**config.mk**
```make
export PLATFORM = ihp-sg13g2
export DESIGN_NAME = psram_cmd_ctrl
export DESIGN_NICKNAME = d
export VERILOG_FILES = /design/src/rtl/psram_pkg.sv /design/src/rtl/psram_ca_shift.sv /design/src/rtl/psram_cmd_ctrl.sv
export SDC_FILE = /design/constraint.sdc
export NUM_CORES = 1
export LEC_CHECK = 0
export BUFFER_PORTS_ARGS = -buffer_cell sg13g2_buf_2
export CAP_MARGIN = 20
export CELL_PAD_IN_SITES_DETAIL_PLACEMENT = 2
export CELL_PAD_IN_SITES_GLOBAL_PLACEMENT = 2
export CORE_UTILIZATION = 35
export DETAILED_ROUTE_END_ITERATION = 8
export PLACE_DENSITY_LB_ADDON = 0.1
export SETUP_SLACK_MARGIN = 0.5
export SKIP_CTS_REPAIR_TIMING = 1
export SLEW_MARGIN = 20
export SYNTH_ARGS = -nofsm -noshare
export SYNTH_HDL_FRONTEND = slang
export SYNTH_SLANG_ARGS = --single-unit
```
**constraint.sdc**
```tcl
create_clock -name clk -period 1.9 [get_ports clk]
set_input_delay 0.38 -clock clk [delete_from_list [all_inputs] [get_ports clk]]
set_output_delay 0.38 -clock clk [all_outputs]
set_load 0.01 [all_outputs]
```
**src/rtl/psram_pkg.sv**
```systemverilog
// Shared PSRAM controller types: FSM state encoding, CA field layout and CA builder.
// Latency: none. This file holds declarations only.
// Backpressure: none.
package psram_pkg;

    typedef enum logic [3:0] {
        ST_INIT_WAIT,
        ST_CFG_CA,
        ST_CFG_DATA,
        ST_IDLE,
        ST_CA,
        ST_LAT,
        ST_WRITE,
        ST_READ,
        ST_CS_HIGH
    } psram_state_e;

    // The 48-bit command/address word goes out 16 bits per beat, MSB first.
    localparam int CA_W         = 48;
    localparam int CA_BEATS     = 3;
    localparam int CA_RW_BIT    = 47;   // 1 = read
    localparam int CA_AS_BIT    = 46;   // 1 = register space
    localparam int CA_BURST_BIT = 45;   // 1 = linear burst
    localparam int CA_ROW_LSB   = 16;
    localparam int CA_ROW_W     = 19;   // addr[21:3]; bits [44:35] stay zero
    localparam int CA_COL_W     = 3;    // addr[2:0] in CA[2:0]

    // Word address that lands CR0 at CA 48'h6000_0100_0000 once build_ca is applied.
    localparam logic [21:0] CR0_ADDR = 22'h000800;

    function automatic logic [CA_W-1:0] build_ca(input logic        rw,
                                                 input logic        as_reg,
                                                 input logic [21:0] addr);
        logic [CA_W-1:0] ca;
        ca                             = '0;
        ca[CA_RW_BIT]                  = rw;
        ca[CA_AS_BIT]                  = as_reg;
        ca[CA_BURST_BIT]               = 1'b1;
        ca[CA_ROW_LSB +: CA_ROW_W]     = addr[21:CA_COL_W];
        ca[CA_COL_W-1:0]               = addr[CA_COL_W-1:0];
        return ca;
    endfunction

endpackage

```
**src/rtl/psram_ca_shift.sv**
```systemverilog
// Loads a 48-bit CA word and presents it 16 bits per cycle, MSB pair first.
// Latency: the first word is visible the cycle after load_i; done_o marks the third word.
// Backpressure: none. The word advances on every cycle that adv_i is high.
module psram_ca_shift
    import psram_pkg::*;
(
    input  logic            clk,
    input  logic            rst_n,
    input  logic            load_i,
    input  logic [CA_W-1:0] ca_i,
    input  logic            adv_i,
    output logic [15:0]     word_o,
    output logic            done_o
);

    logic [CA_W-1:0] sh_q, sh_d;
    logic [1:0]      idx_q, idx_d;

    // A load wins over an advance, so a new access always starts on beat 0.
    always_comb begin
        sh_d  = sh_q;
        idx_d = idx_q;
        if (load_i) begin
            sh_d  = ca_i;
            idx_d = '0;
        end else if (adv_i) begin
            sh_d  = {sh_q[CA_W-17:0], 16'h0000};
            idx_d = idx_q + 2'd1;
        end
    end

    // Hold the shift register and beat index.
    always_ff @(posedge clk or negedge rst_n) begin
        if (!rst_n) begin
            sh_q  <= '0;
            idx_q <= '0;
        end else begin
            sh_q  <= sh_d;
            idx_q <= idx_d;
        end
    end

    assign word_o = sh_q[CA_W-1 -: 16];
    assign done_o = (idx_q == 2'(CA_BEATS - 1));

endmodule

```
**src/rtl/psram_cmd_ctrl.sv**
```systemverilog
// HyperBus-style PSRAM controller: power-up wait, CR0 programming, then one burst per command.
// Latency: the CA starts the cycle after cmd accept; a read word is forwarded one cycle after phy_rd_valid.
// Backpressure: cmd_ready is high only in IDLE after init. Write data must follow wr_ack every cycle.
module psram_cmd_ctrl
    import psram_pkg::*;
#(
    parameter int          CLK_MHZ     = 54,
    parameter int          INIT_US     = 150,
    parameter int          LATENCY     = 3,
    parameter int          BURST_WORDS = 4,
    parameter int          CSHI_CYCLES = 2,
    parameter logic [15:0] CR0_VALUE   = 16'h8F2C,
    parameter int          RD_TIMEOUT  = 64
) (
    input  logic        clk,
    input  logic        resetn,
    input  logic        cmd_valid,
    output logic        cmd_ready,
    input  logic        cmd_write,
    input  logic [21:0] cmd_addr,
    input  logic [15:0] wr_data,
    input  logic [1:0]  wr_mask,
    output logic        wr_ack,
    output logic [15:0] rd_data,
    output logic        rd_valid,
    output logic        rd_error,
    output logic        init_done,
    output logic        psram_ck_en,
    output logic        psram_cs_n,
    output logic [15:0] dq_out,
    output logic        dq_oe,
    output logic [1:0]  rwds_out,
    output logic        rwds_oe,
    input  logic [15:0] phy_rd_word,
    input  logic        phy_rd_valid
);

    // resetn is expected to be released synchronously to clk by the reset generator.
    localparam int INIT_CYCLES = CLK_MHZ * INIT_US;
    localparam int CNT_MAX     = (INIT_CYCLES > RD_TIMEOUT) ? INIT_CYCLES : RD_TIMEOUT;
    localparam int CNT_W       = $clog2(CNT_MAX + 1);
    localparam int WC_W        = $clog2(BURST_WORDS + 1);

    psram_state_e     state_q, state_d;
    logic [CNT_W-1:0] cnt_q, cnt_d;
    logic [WC_W-1:0]  rd_words_q, rd_words_d;
    logic             write_q, write_d;
    logic             init_done_q, init_done_d;
    logic [15:0]      rd_data_q, rd_data_d;
    logic             rd_valid_q, rd_valid_d;
    logic             rd_error_q, rd_error_d;

    logic             ca_load;
    logic [CA_W-1:0]  ca_val;
    logic             ca_adv;
    logic [15:0]      ca_word;
    logic             ca_done;
    logic             rd_last;
    logic             rd_timeout;

    psram_ca_shift u_ca_shift (
        .clk    (clk),
        .rst_n  (resetn),
        .load_i (ca_load),
        .ca_i   (ca_val),
        .adv_i  (ca_adv),
        .word_o (ca_word),
        .done_o (ca_done)
    );

    // A word that completes the burst on the final timeout cycle counts as success.
    // Otherwise a word arriving on that cycle is dropped, so rd_valid and rd_error never overlap.
    assign rd_last    = phy_rd_valid && (rd_words_q == WC_W'(BURST_WORDS - 1));
    assign rd_timeout = (cnt_q == CNT_W'(RD_TIMEOUT - 1)) && !rd_last;

    // Next-state, counters and bus outputs. Bus pins follow the state directly so reset idles them at once.
    always_comb begin
        state_d     = state_q;
        cnt_d       = cnt_q + CNT_W'(1);
        rd_words_d  = rd_words_q;
        write_d     = write_q;
        init_done_d = init_done_q;
        rd_data_d   = rd_data_q;
        rd_valid_d  = 1'b0;
        rd_error_d  = 1'b0;
        ca_load     = 1'b0;
        ca_val      = build_ca(~cmd_write, 1'b0, cmd_addr);
        ca_adv      = 1'b0;
        cmd_ready   = 1'b0;
        wr_ack      = 1'b0;
        psram_ck_en = 1'b0;
        psram_cs_n  = 1'b1;
        dq_out      = '0;
        dq_oe       = 1'b0;
        rwds_out    = '0;
        rwds_oe     = 1'b0;

        unique case (state_q)
            ST_INIT_WAIT: begin
                if (cnt_q == CNT_W'(INIT_CYCLES - 1)) begin
                    state_d = ST_CFG_CA;
                    cnt_d   = '0;
                    ca_load = 1'b1;
                    ca_val  = build_ca(1'b0, 1'b1, CR0_ADDR);
                end
            end
            ST_CFG_CA, ST_CA: begin
                psram_cs_n  = 1'b0;
                psram_ck_en = 1'b1;
                dq_oe       = 1'b1;
                dq_out      = ca_word;
                ca_adv      = 1'b1;
                cnt_d       = '0;
                if (ca_done) begin
                    state_d = (state_q == ST_CFG_CA) ? ST_CFG_DATA : ST_LAT;
                end
            end
            ST_CFG_DATA: begin
                // Register writes carry no latency and no RWDS masking.
                psram_cs_n  = 1'b0;
                psram_ck_en = 1'b1;
                dq_oe       = 1'b1;
                dq_out      = CR0_VALUE;
                state_d     = ST_CS_HIGH;
                cnt_d       = '0;
            end
            ST_IDLE: begin
                cnt_d     = '0;
                cmd_ready = init_done_q;
                if (cmd_valid && init_done_q) begin
                    write_d = cmd_write;
                    ca_load = 1'b1;
                    state_d = ST_CA;
                end
            end
            ST_LAT: begin
                psram_cs_n  = 1'b0;
                psram_ck_en = 1'b1;
                if (cnt_q == CNT_W'(2 * LATENCY - 1)) begin
                    state_d    = write_q ? ST_WRITE : ST_READ;
                    cnt_d      = '0;
                    rd_words_d = '0;
                end
            end
            ST_WRITE: begin
                psram_cs_n  = 1'b0;
                psram_ck_en = 1'b1;
                wr_ack      = 1'b1;
                dq_oe       = 1'b1;
                dq_out      = wr_data;
                rwds_oe     = 1'b1;
                rwds_out    = ~wr_mask;
                if (cnt_q == CNT_W'(BURST_WORDS - 1)) begin
                    state_d = ST_CS_HIGH;
                    cnt_d   = '0;
                end
            end
            ST_READ: begin
                psram_cs_n  = 1'b0;
                psram_ck_en = 1'b1;
                if (phy_rd_valid && !rd_timeout) begin
                    rd_valid_d = 1'b1;
                    rd_data_d  = phy_rd_word;
                    rd_words_d = rd_words_q + WC_W'(1);
                end
                if (rd_last) begin
                    state_d = ST_CS_HIGH;
                    cnt_d   = '0;
                end else if (rd_timeout) begin
                    rd_error_d = 1'b1;
                    state_d    = ST_CS_HIGH;
                    cnt_d      = '0;
                end
            end
            ST_CS_HIGH: begin
                // init_done rises on the way out so the first cmd_ready coincides with it.
                if (cnt_q == CNT_W'(CSHI_CYCLES - 1)) begin
                    state_d     = ST_IDLE;
                    init_done_d = 1'b1;
                    cnt_d       = '0;
                end
            end
            default: begin
                state_d = ST_INIT_WAIT;
                cnt_d   = '0;
            end
        endcase
    end

    // State and datapath registers. Any reset reruns the full power-up sequence.
    always_ff @(posedge clk or negedge resetn) begin
        if (!resetn) begin
            state_q     <= ST_INIT_WAIT;
            cnt_q       <= '0;
            rd_words_q  <= '0;
            write_q     <= 1'b0;
            init_done_q <= 1'b0;
            rd_data_q   <= '0;
            rd_valid_q  <= 1'b0;
            rd_error_q  <= 1'b0;
        end else begin
            state_q     <= state_d;
            cnt_q       <= cnt_d;
            rd_words_q  <= rd_words_d;
            write_q     <= write_d;
            init_done_q <= init_done_d;
            rd_data_q   <= rd_data_d;
            rd_valid_q  <= rd_valid_d;
            rd_error_q  <= rd_error_d;
        end
    end

    assign init_done = init_done_q;
    assign rd_data   = rd_data_q;
    assign rd_valid  = rd_valid_q;
    assign rd_error  = rd_error_q;

endmodule

```
==> results of run 1 <==
-- final cells by class --
type / count / area share (%)
Timing Repair Buffer: 186 / 17.6
Inverter: 17 / 1.04
Clock inverter: 3 / 0.171
Sequential cell: 77 / 39.6
Multi-Input combinational cell: 317 / 33.7
Clock buffer: 17 / 7.84
-- flip-flops by register name, indices dropped and copies added, names as in the netlist --
signal and flops:
u_ca_shift.sh_q 35, rd_error 1, u_ca_shift.idx_q 2, init_done 1, rd_valid 1, cnt_q 13, rd_data 16, state_q 4
write_q 1, rd_words_q 3
-- worst max path at each step --
stage / cells past startpoint / to / start
2_1_floorplan: 8 / u_ca_shift.sh_q[21]$_DFFE_PN0P_ / cnt_q[9]$_DFF_PN0_
3_3_place_gp: 7 / dq_out[1] / state_q[2]$_DFFE_PN0P_
3_5_place_dp: 7 / dq_out[1] / state_q[2]$_DFFE_PN0P_
4_1_cts: 7 / dq_out[1] / state_q[2]$_DFFE_PN0P_
5_1_grt: 8 / dq_out[0] / state_q[2]$_DFFE_PN0P_
6_report: 8 / rwds_out[1] / state_q[2]$_DFFE_PN0P_
-- cells in the final DEF, fill, tap and decap left out, types with 18 or more instances in the layout --
cell type  netlist  layout
buf_2            5     115
nor2_1          62      51
a22oi_1         22      22
nand2_1         49      47
and2_1          20      18
mux2_1          19      19
buf_1           16      60
dfrbpq_1        77      71
inv_1           17      18
a21oi_1         35      32
-- layer usage --
| layer | vias up | wire [µm] |
|---|---|---|
| Metal3 | 21 | 7950 |
| Metal5 | - | 0 |
| Metal4 | 0 | 93 |
| Metal1 | 1907 | - |
| Metal2 | 1625 | 10100 |
-- worst max-delay path, cell delays in order (launching register included) --
cell and delay, ps:
dfrbpq_2 240, nor2b_2 140, nand3_1 80, buf_4 100, buf_1 60, buf_2 80
buf_8 80, nor2_2 50, buf_2 90
-- power groups by stage --
stage	clock network (mW)	registers, mW	logic [mW]
global placement	0	2.14	0.0691
CTS	1.84	2.13	0.0719
floorplan	0	2.15	0.0000432
finish	1.81	2.13	0.0713
global route	1.91	2.12	0.0787
detailed placement	0	2.14	0.0717
-- cell usage after synthesis, drive strengths merged (6+ instances only) --
master	instances
xnor2	6
nand3	15
nor2b	7
or2	10
a22oi	22
mux2	19
inv	17
a21oi	35
nor3	7
a21o	16
nor2	63
o21ai	13
buf	24
xor2	7
dfrbpq	77
nand2b	9
nand2	49
and2	20
-- cells by family (layout without fill, tap and decap cells) --
logic type | Yosys count | count (layout) | synth area share, %
simple gates | 197 | 197 | 23.2
buf+inv | 41 | 223 | 4.39
xor+xnor | 13 | 13 | 2.62
mux | 19 | 19 | 4.79
compound gates | 88 | 88 | 12.6
flops | 77 | 77 | 52.4
==> impl_results.md, run 1 <==
- Sequential Power Share: a little over half
- Worst-Skew Late Latency: ~300 ps
- Sequential area share after synthesis: roughly 52%
- Place WS: 351 ps
- Leakage power: 700 nW
- Maximum vdd ir drop: 25100 µV
- Sink Count: between 70 and 80
- Chip width: 178 µm
- RSZ-0062 raised after global routing: true
- Cell row count: 37
- GR Metal2 Demand/Resource: a little under a fifth
- Tapcells: 0
- Reg2reg setup slack: ~430 ps
- Synth Register Bits: slightly below 80
- Num ports: roughly 100
- Drt first-iter violations: between 150 and 200
- Most Crowded Layer GR: Metal2
- Worst path required time: roughly 1500 ps
- Via density: between 5 and 6
- Critical path class: flop to primary output
- Synth cell types: 31
- Multi-input gate area: approximately 3200 µm²
- Via Count: around 3600
- Pre-Repair DR Iteration Count: 4
- Synthesized area: 7190 µm²
- F_max: 631 MHz
- Crit start category: flop
- CP Capture Type: primary output
- Num CTS Buffers: 17
- Net count after synthesis: between 400 and 500
- Hold path cells: 2
- Final HPWL DP: approximately 14000 µm
- Min-Delay Endpoint: u_ca_shift.sh_q[47]$_DFFE_PN0P_
- Die ar.: between 30000 and 40000 µm²
- Reg2reg end: u_ca_shift.sh_q[1]$_DFFE_PN0P_
- Filler cells: 1298
- Maxcap violations: 0
- Yosys top cell by area: dfrbpq_1
- Post-layout instance area: approximately 9600 µm²
- # nets final: approximately 680
- PwrDens: approximately 420 nW/µm²
- Sw frac: ~15%
- Cell Count, Final, Fillers Out: around 620
- Final period util: about 83%
- First-pass GRT wire length: around 27000 µm
- Avg WL per Cell: 29.4 µm
- Tmin final: between 1500 and 2000 ps
- Metal3 Use GR: about an eighth
- Clk slew on worst S/H paths: about 30 ps
- Ant diodes: 0
- Initial antenna violation count: 0
- RR Startpoint: cnt_q[5]$_DFF_PN0_
- Max-fanout violation count: 1
- Die Y: roughly 180 µm
- Setup Viol. Count Final: 0
- Switch Pwr: slightly below 0.6 mW
- Largest net degree at the start of global routing: 17
- Combinational share of power: under 10%
- Hold_sp: cmd_write
- Register area: between 3000 and 4000 µm²
- Total power: between 4 and 5 mW
- Syn. warnings: 1
- Post-layout util: 47.8%
- Clock power frac: 45.2%
- Post-Syn Instances: roughly 440
- Status: complete, but fails checks
- Synth top area share: around 52%
- Core box area: 20000 µm²
- Root Buffer: buf_8
- Vias in the first global route: 3946
- Routed wire length: roughly 18000 µm
- CTS tree: built
- Share of layout cells above drive strength 1: 29.5%
- Initial Utilization: between 30 and 40%
- Gpl congestion: between 0.5 and 0.6
- Total track usage: 7.59%
- Area delta synth->final: 32.8%
- Post-route DRC: 0
- Crit path DAT: ~1200 ps
- Min Hold Slack: roughly 260 ps
- Failing checks: fanout limit
- GRT Metal4 Usage: 0%
- Fin worst setup slack: 315 ps
- Post-placement cell count: approximately 570
- Overflow after GRT: 0
- Synth Flop Type: dfrbpq_1
- H-tree depth: 4
- Post-DRT Antenna Nets: 0
- Placed instance area: between 8000 and 9000 µm²
- Slew HR: between 90% and 100%
- HP Class: primary input to flop
- Port bufs: between 100 and 150
- Worst-path fanout max: 7
- Fin Clk Skew: 13.1 ps
- Ranking of synthesized cells by area: dfrbpq_1, nor2_1, nand2_1
- TNS Setup: 0 ps
- Slew Limit Fails: 0
- Hold Fails Final Rpt: 0
- CTS max path bufs: 2
- Syn avg cell area: roughly 17 µm²
- Worst R2R Path Depth: 8
- Cell-internal power: 3.43 mW
- Actual slew at the worst max-slew pin: 244 ps
Power figures use the tool's default switching activity.
==> inputs of run 2 (changes only) <==
--- a/config.mk
+++ b/config.mk
@@ -5,11 +5,12 @@
 export SDC_FILE = /design/constraint.sdc
 export NUM_CORES = 1
 export LEC_CHECK = 0
+export ABC_AREA = 1
 export BUFFER_PORTS_ARGS = -buffer_cell sg13g2_buf_2
 export CAP_MARGIN = 20
 export CELL_PAD_IN_SITES_DETAIL_PLACEMENT = 2
 export CELL_PAD_IN_SITES_GLOBAL_PLACEMENT = 2
-export CORE_UTILIZATION = 35
+export CORE_UTILIZATION = 34
 export DETAILED_ROUTE_END_ITERATION = 8
 export PLACE_DENSITY_LB_ADDON = 0.1
 export SETUP_SLACK_MARGIN = 0.5
==> constraint.sdc (replaced) <==
create_clock -name clk -period 1.6 [get_ports clk]
set_input_delay 0.32 -clock clk [delete_from_list [all_inputs] [get_ports clk]]
set_output_delay 0.32 -clock clk [all_outputs]
set_load 0.01 [all_outputs]
==> impl_results.md, run 2 <==
- Leakage power: 653 nW (was 700 nW)
- Tmin final: ~1500 ps
- Initial Utilization: 35.0% (was 36.0%)
- Hold path cells: 3 (was 2)
- F_max: between 600 and 700 MHz
- Setup Viol. Count Final: 0 (unchanged)
- Place WS: 89.3 ps (was 351 ps)
- Fin worst setup slack: 88.8 ps (was 315 ps)
- Pre-Repair DR Iteration Count: 4 (unchanged)
- Synth Flop Type: dfrbpq_1 (unchanged)
- First-pass GRT wire length: 26600 µm (was 27300 µm)
- CP Capture Type: primary output (unchanged)
- Yosys top cell by area: dfrbpq_1 (unchanged)
- Net count after synthesis: 540 (was 496)
- Post-DRT Antenna Nets: 0 (unchanged)
- Die ar.: 31900 µm² (was 31800 µm²)
- Commonest non-fill, non-tap cell in the layout: buf_2 (unchanged)
- Ranking of synthesized cells by area: dfrbpq_1, o21ai_1, nand2_1 (was dfrbpq_1, nor2_1, nand2_1)
- Crit start category: flop (unchanged)
- Levels on crit path: 8 (unchanged)
- Final period util: 94.5%
- Min-Delay Endpoint: u_ca_shift.sh_q[28]$_DFFE_PN0P_ (was u_ca_shift.sh_q[47]$_DFFE_PN0P_)
- Max FFs per register: 35 (unchanged)
- Reg2reg end: cnt_q[1]$_DFF_PN0_ (was u_ca_shift.sh_q[1]$_DFFE_PN0P_)
- PwrDens: 466 nW/µm² (was 420 nW/µm²)
- Via density: 5.51 (was 5.76)
- Maxcap violations: 0 (unchanged)
- Most numerous cell in the Yosys netlist: nand2_1 (was dfrbpq_1)
- Critical path class: flop to primary output (unchanged)
- Slowest CP cell: dfrbpq_2 (unchanged)
- Avg WL per Cell: 29.5 µm (was 29.4 µm)
- Hold Fails Final Rpt: 0 (unchanged)
- Worst-Skew Late Latency: 300 ps (about the same)
- WP buf/inv: 4 (was 5)
- Worst R2R Path Depth: 16 (was 8)
- Overflow after GRT: 0 (unchanged)
- Via Count: 4031 (was 3553)
- Slew HR: 87.2% (was 90.3%)
- Ant diodes: 0 (unchanged)
- Post-route DRC: 0 (unchanged)
- Filler cells: 1298 (unchanged)
- Failing checks: fanout limit (unchanged)
- Chip width: 179 µm (was 178 µm)
- Sink Count: 77 (unchanged)
- Syn avg cell area: 14.6 µm² (was 16.5 µm²)
- Syn. warnings: 1 (unchanged)
- Root Buffer: buf_8 (unchanged)
- Num CTS Buffers: 17 (unchanged)
- Reg2reg setup slack: 140 ps (was 430 ps)
- Largest net degree at the start of global routing: 17 (unchanged)
- Vias in the first global route: 4005 (was 3946)
- Fin Clk Skew: 12.8 ps (was 13.1 ps)
- Most flop-heavy register: u_ca_shift.sh_q (unchanged)
- Drt first-iter violations: 175 (was 163)
- Routed wire length: 21600 µm (was 18100 µm)
- Max-fanout violation count: 1 (unchanged)
- # nets final: 780 (was 677)
- Die Y: 179 µm (was 178 µm)
- Cell row count: 37 (unchanged)
- Cell Chain, Critical Path: inv_4 > nor2_2 > nand3_1 > nand2_2 > inv_4 > buf_8 > o21ai_1 > buf_2 (was nor2b_2 > nand3_1 > buf_4 > buf_1 > buf_2 > buf_8 > nor2_2 > buf_2)
- Core box area: 20000 µm² (unchanged)
- Commonest cells post-synth: nand2_1, o21ai_1, inv_1 (was dfrbpq_1, nor2_1, nand2_1)
- Final HPWL DP: 13700 µm (was 13900 µm)
- Gpl congestion: 0.507 (was 0.572)
- Crit path DAT: 1190 ps (was 1210 ps)
- Share of layout cells above drive strength 1: 36.5% (was 29.5%)
- RR Startpoint: cnt_q[0]$_DFF_PN0_ (was cnt_q[5]$_DFF_PN0_)
- Worst-path fanout max: 8 (was 7)
- Post-layout instance area: 10500 µm² (was 9550 µm²)
- Synth cell types: 25 (was 31)
- Sequential area share after synthesis: 53.8% (was 52.4%)
- Hold_sp: cmd_addr[15] (was cmd_write)
- Min Hold Slack: 193 ps (was 263 ps)
- H-tree depth: 4 (unchanged)
- Area delta synth->final: 50.3% (was 32.8%)
- Synth top area share: 53.8% (was 52.4%)
- Kind of cell adding the most delay to the critical path: buffers and inverters (unchanged)
- Initial antenna violation count: 0 (unchanged)
- Total power: 4.91 mW (was 4.01 mW)
- Crit path top cell by count: inv_4 (was buf_2)
- Worst path required time: 1280 ps (was 1520 ps)
- Max incr delay on CP: 220 ps (was 240 ps)
- Actual slew at the worst max-slew pin: 320 ps (was 244 ps)
- Placed instance area: 8220 µm² (was 8280 µm²)
- RSZ-0062 raised after global routing: true (unchanged)
- Tapcells: 0 (unchanged)
- Num ports: 104 (unchanged)
- CTS tree: built (unchanged)
- Port bufs: 103 (unchanged)
- CTS max path bufs: 2 (unchanged)
- Most frequent cells in the layout: buf_2, buf_1, o21ai_1 (was buf_2, dfrbpq_1, buf_1)
- Synth Register Bits: 77 (unchanged)
- Synthesized area: 7010 µm² (was 7190 µm²)
- TNS Setup: 0 ps (unchanged)
- Total track usage: 7.45% (was 7.59%)
- Clk slew on worst S/H paths: 30 ps (about the same)
- Status: complete, but fails checks (unchanged)
- Slew Limit Fails: 0 (unchanged)
- Maximum vdd ir drop: 8340 µV (was 25100 µV)
- Post-Syn Instances: 479 (was 435)
- HP Class: primary input to flop (unchanged)
run 2: stage by stage:
stage / instances / utilization, %
detailed placement: 611 / 41.1
finish: 732 / 52.6
global placement: 611 / 41.1
global route: 732 / 52.6
floorplan: 479 / -
CTS: 643 / 45.4
run 2: logic make-up (layout without fill, tap and decap cells):
family	after synthesis	after routing	share of synthesized area, %
AND/OR/NAND/NOR	200	200	23.4
AO/OA/AOI/OAI	98	98	12.8
buffers and inverters	101	354	9.27
XOR/XNOR	3	3	0.621
flip-flops	77	77	53.8
run 2: power by group:
group / internal, mW / switching, mW
Combinational: 0.0472 / 0.0485
Clock: 1.58 / 0.702
Sequential: 2.53 / 0
run 2: how the worst max path moves through the flow:
stage                      startpoint                               to
4_1_cts        state_q[3]$_DFFE_PN0P_                       dq_out[10]
3_5_place_dp       cnt_q[2]$_DFF_PN0_           rd_data[8]$_DFFE_PN0P_
6_report       state_q[2]$_DFFE_PN0P_                       dq_out[10]
3_3_place_gp   state_q[3]$_DFFE_PN0P_  u_ca_shift.sh_q[31]$_DFFE_PN0P_
2_1_floorplan  state_q[1]$_DFFE_PN0P_                      rwds_out[0]
5_1_grt        state_q[2]$_DFFE_PN0P_                       dq_out[13]
run 2: area by class of cell:
class | instances | area [µm²] | share of cell area [%]
clock buffer | 29 | 836 | 7.94
clock inverter | 3 | 16.3 | 0.155
inverter | 86 | 512 | 4.86
multi-input combinational | 301 | 2840 | 27.0
sequential | 77 | 3780 | 35.9
timing repair buffer | 236 | 2540 | 24.1
run 2: tightest hold or removal path: stages:
cell     delay (ps)
buf_2            60
nand2_1          40
o21ai_1          40
run 2: metal layers:
metal,global-route usage [%],routed length [µm]
Metal2,19.6,13000
Metal3,11.1,8060
Metal4,0,485
Metal5,0,0
==> inputs of run 3 (changes only) <==
--- a/config.mk
+++ b/config.mk
@@ -12,7 +12,7 @@
 export CELL_PAD_IN_SITES_GLOBAL_PLACEMENT = 2
 export CORE_UTILIZATION = 34
 export DETAILED_ROUTE_END_ITERATION = 8
-export PLACE_DENSITY_LB_ADDON = 0.1
+export PLACE_DENSITY = 0.85
 export SETUP_SLACK_MARGIN = 0.5
 export SKIP_CTS_REPAIR_TIMING = 1
 export SLEW_MARGIN = 20
==> impl_results.md, run 3 (synthesis results as in run 2) <==
- Fin Clk Skew: 4.32 ps (was 12.8 ps)
- Clk slew on worst S/H paths: 30 ps (about the same)
- Routed wire length: 19400 µm (was 21600 µm)
- Cell Count, Final, Fillers Out: 676 (was 732)
- Slew HR: 89.7% (was 87.2%)
- Max incr delay on CP: 210 ps (was 220 ps)
- Reg2reg end: u_ca_shift.sh_q[25]$_DFFE_PN0P_ (was cnt_q[1]$_DFF_PN0_)
- Final period util: 96.3% (was 94.5%)
- Via Count: 3795 (was 4031)
- Die ar.: 31900 µm² (unchanged)
- CP Capture Type: primary output (unchanged)
- Crit start category: flop (unchanged)
- CTS max path bufs: 2 (unchanged)
- Post-placement cell count: 611 (unchanged)
- Crit path DAT: 1220 ps (was 1190 ps)
- PwrDens: 516 nW/µm² (was 466 nW/µm²)
- F_max: 649 MHz (was 662 MHz)
- Status: complete, but fails checks (unchanged)
- Sequential Power Share: 51.5% (about the same)
- Max FFs per register: 35 (unchanged)
- Maximum vdd ir drop: 11600 µV (was 8340 µV)
- WP buf/inv: 3 (was 4)
- Via density: 5.61 (was 5.51)
- Tapcells: 0 (unchanged)
- Port bufs: 103 (unchanged)
- Area delta synth->final: 35.7% (was 50.3%)
- Place WS: 165 ps (was 89.3 ps)
- Switch Pwr: 0.754 mW (was 0.751 mW)
- Post-route DRC: 0 (unchanged)
- Failing checks: fanout limit (unchanged)
- Total power: 4.91 mW (about the same)
- H-tree depth: 4 (unchanged)
- Largest net degree at the start of global routing: 17 (unchanged)
- Ant diodes: 0 (unchanged)
- Share of layout cells above drive strength 1: 31.5% (was 36.5%)
- Worst-Skew Late Latency: 290 ps (was 300 ps)
- Actual slew at the worst max-slew pin: 258 ps (was 320 ps)
- Commonest non-fill, non-tap cell in the layout: buf_2 (unchanged)
- Final HPWL DP: 13600 µm (was 13700 µm)
- Fin worst setup slack: 59.1 ps (was 88.8 ps)
- CTS tree: built (unchanged)
- Clock power frac: 46.6% (about the same)
- Setup Viol. Count Final: 0 (unchanged)
- Hold_sp: cmd_addr[9] (was cmd_addr[15])
- Tmin final: 1540 ps (was 1510 ps)
- Max-fanout violation count: 1 (unchanged)
- Cell row count: 37 (unchanged)
- Gpl congestion: 0.537 (was 0.507)
- Num ports: 104 (unchanged)
- Slowest CP cell: dfrbpq_2 (unchanged)
- Worst R2R Path Depth: 10 (was 16)
- TNS Setup: 0 ps (unchanged)
- Worst-path fanout max: 6 (was 8)
- Kind of cell adding the most delay to the critical path: simple AND/OR/NAND/NOR gates (was buffers and inverters)
- Avg WL per Cell: 28.8 µm (was 29.5 µm)
- Die Y: 179 µm (unchanged)
- Most flop-heavy register: u_ca_shift.sh_q (unchanged)
- HP Class: primary input to flop (unchanged)
- RSZ-0062 raised after global routing: true (unchanged)
- Initial Utilization: 35.0% (unchanged)
- Drt first-iter violations: 151 (was 175)
- Sink Count: 77 (unchanged)
- Cell Chain, Critical Path: nor2_1 > nand3_1 > nand2_2 > inv_4 > buf_4 > o21ai_1 > buf_2 (was inv_4 > nor2_2 > nand3_1 > nand2_2 > inv_4 > buf_8 > o21ai_1 > buf_2)
- Chip width: 179 µm (unchanged)
- Setup crit start: state_q[3]$_DFFE_PN0P_ (was state_q[2]$_DFFE_PN0P_)
- Maxcap violations: 0 (unchanged)
- Cell-internal power: 4.15 mW (was 4.16 mW)
- Initial antenna violation count: 0 (unchanged)
- Reg2reg setup slack: 160 ps (was 140 ps)
- Pre-Repair DR Iteration Count: 4 (unchanged)
- Num CTS Buffers: 17 (unchanged)
- RR Startpoint: state_q[0]$_DFFE_PN0P_ (was cnt_q[0]$_DFF_PN0_)
- Vias in the first global route: 4079 (was 4005)
- Worst path required time: 1280 ps (about the same)
- Post-DRT Antenna Nets: 0 (unchanged)
- Slew Limit Fails: 0 (unchanged)
- Overflow after GRT: 0 (unchanged)
- Hold path cells: 3 (unchanged)
- Total track usage: 7.59% (was 7.45%)
- Leakage power: 699 nW (was 653 nW)
- # nets final: 725 (was 780)
- Hold Fails Final Rpt: 0 (unchanged)
- Root Buffer: buf_8 (unchanged)
- First-pass GRT wire length: 27400 µm (was 26600 µm)
- Filler cells: 1336 (was 1298)
- Critical path class: flop to primary output (unchanged)
- Most frequent cells in the layout: buf_2, o21ai_1, inv_1 (was buf_2, buf_1, o21ai_1)
- Sw frac: 15.4% (was 15.3%)
- Min-Delay Endpoint: u_ca_shift.sh_q[22]$_DFFE_PN0P_ (was u_ca_shift.sh_q[28]$_DFFE_PN0P_)
- Combinational share of power: 1.9% (was 2.0%)
- Core box area: 20000 µm² (unchanged)
-- run 3: worst max path at each step --
stage	endpoint	slack, ps	cells after the start
5_1_grt	dq_out[6]	-30	8
3_3_place_gp	rd_data[5]$_DFFE_PN0P_	220	9
2_1_floorplan	rwds_out[0]	450	7
4_1_cts	dq_out[6]	-90	8
6_report	dq_out[10]	60	7
3_5_place_dp	u_ca_shift.sh_q[25]$_DFFE_PN0P_	160	10
-- run 3: power by group through the flow --
stage | sequential (mW) | clock (mW) | combinational [mW]
after CTS | 2.53 | 2.31 | 0.0939
after floorplan | 2.55 | 0 | 0.00492
final | 2.53 | 2.28 | 0.0938
after global routing | 2.53 | 2.40 | 0.103
after detailed placement | 2.55 | 0 | 0.0931
after global placement | 2.55 | 0 | 0.0899
-- run 3: area by class of cell --
class	instances	area, µm²	area share, %
Clock buffer	28	829	8.72
Inverter	86	508	5.34
Sequential cell	77	3780	39.8
Timing Repair Buffer	181	1680	17.6
Clock inverter	3	16.3	0.172
Multi-Input combinational cell	301	2690	28.3
-- run 3: metrics by stage --
stage,instance area [µm²],hold slack [ps],utilization [%]
after floorplan,7170,259,-
after global placement,8220,268,41.1
after detailed placement,8220,276,41.1
after CTS,9060,182,45.3
after global routing,9510,177,47.5
final,9510,196,47.5
-- run 3: worst reg2reg max path, stage by stage, from the launching register on --
cell and delay [ps]:
dfrbpq_2 220, nor3_1 160, inv_1 110, nor2_1 100, inv_1 80, nor2_2 90
nor2_2 80, nand2_2 90, buf_2 120, buf_2 140, o21ai_1 100
-- run 3: routing by layer --
layer / GRT usage (%) / routed length [µm]
Metal2: 20.3 / 11600
Metal4: 0 / 323
Metal3: 11.1 / 7480
Metal5: 0 / 0
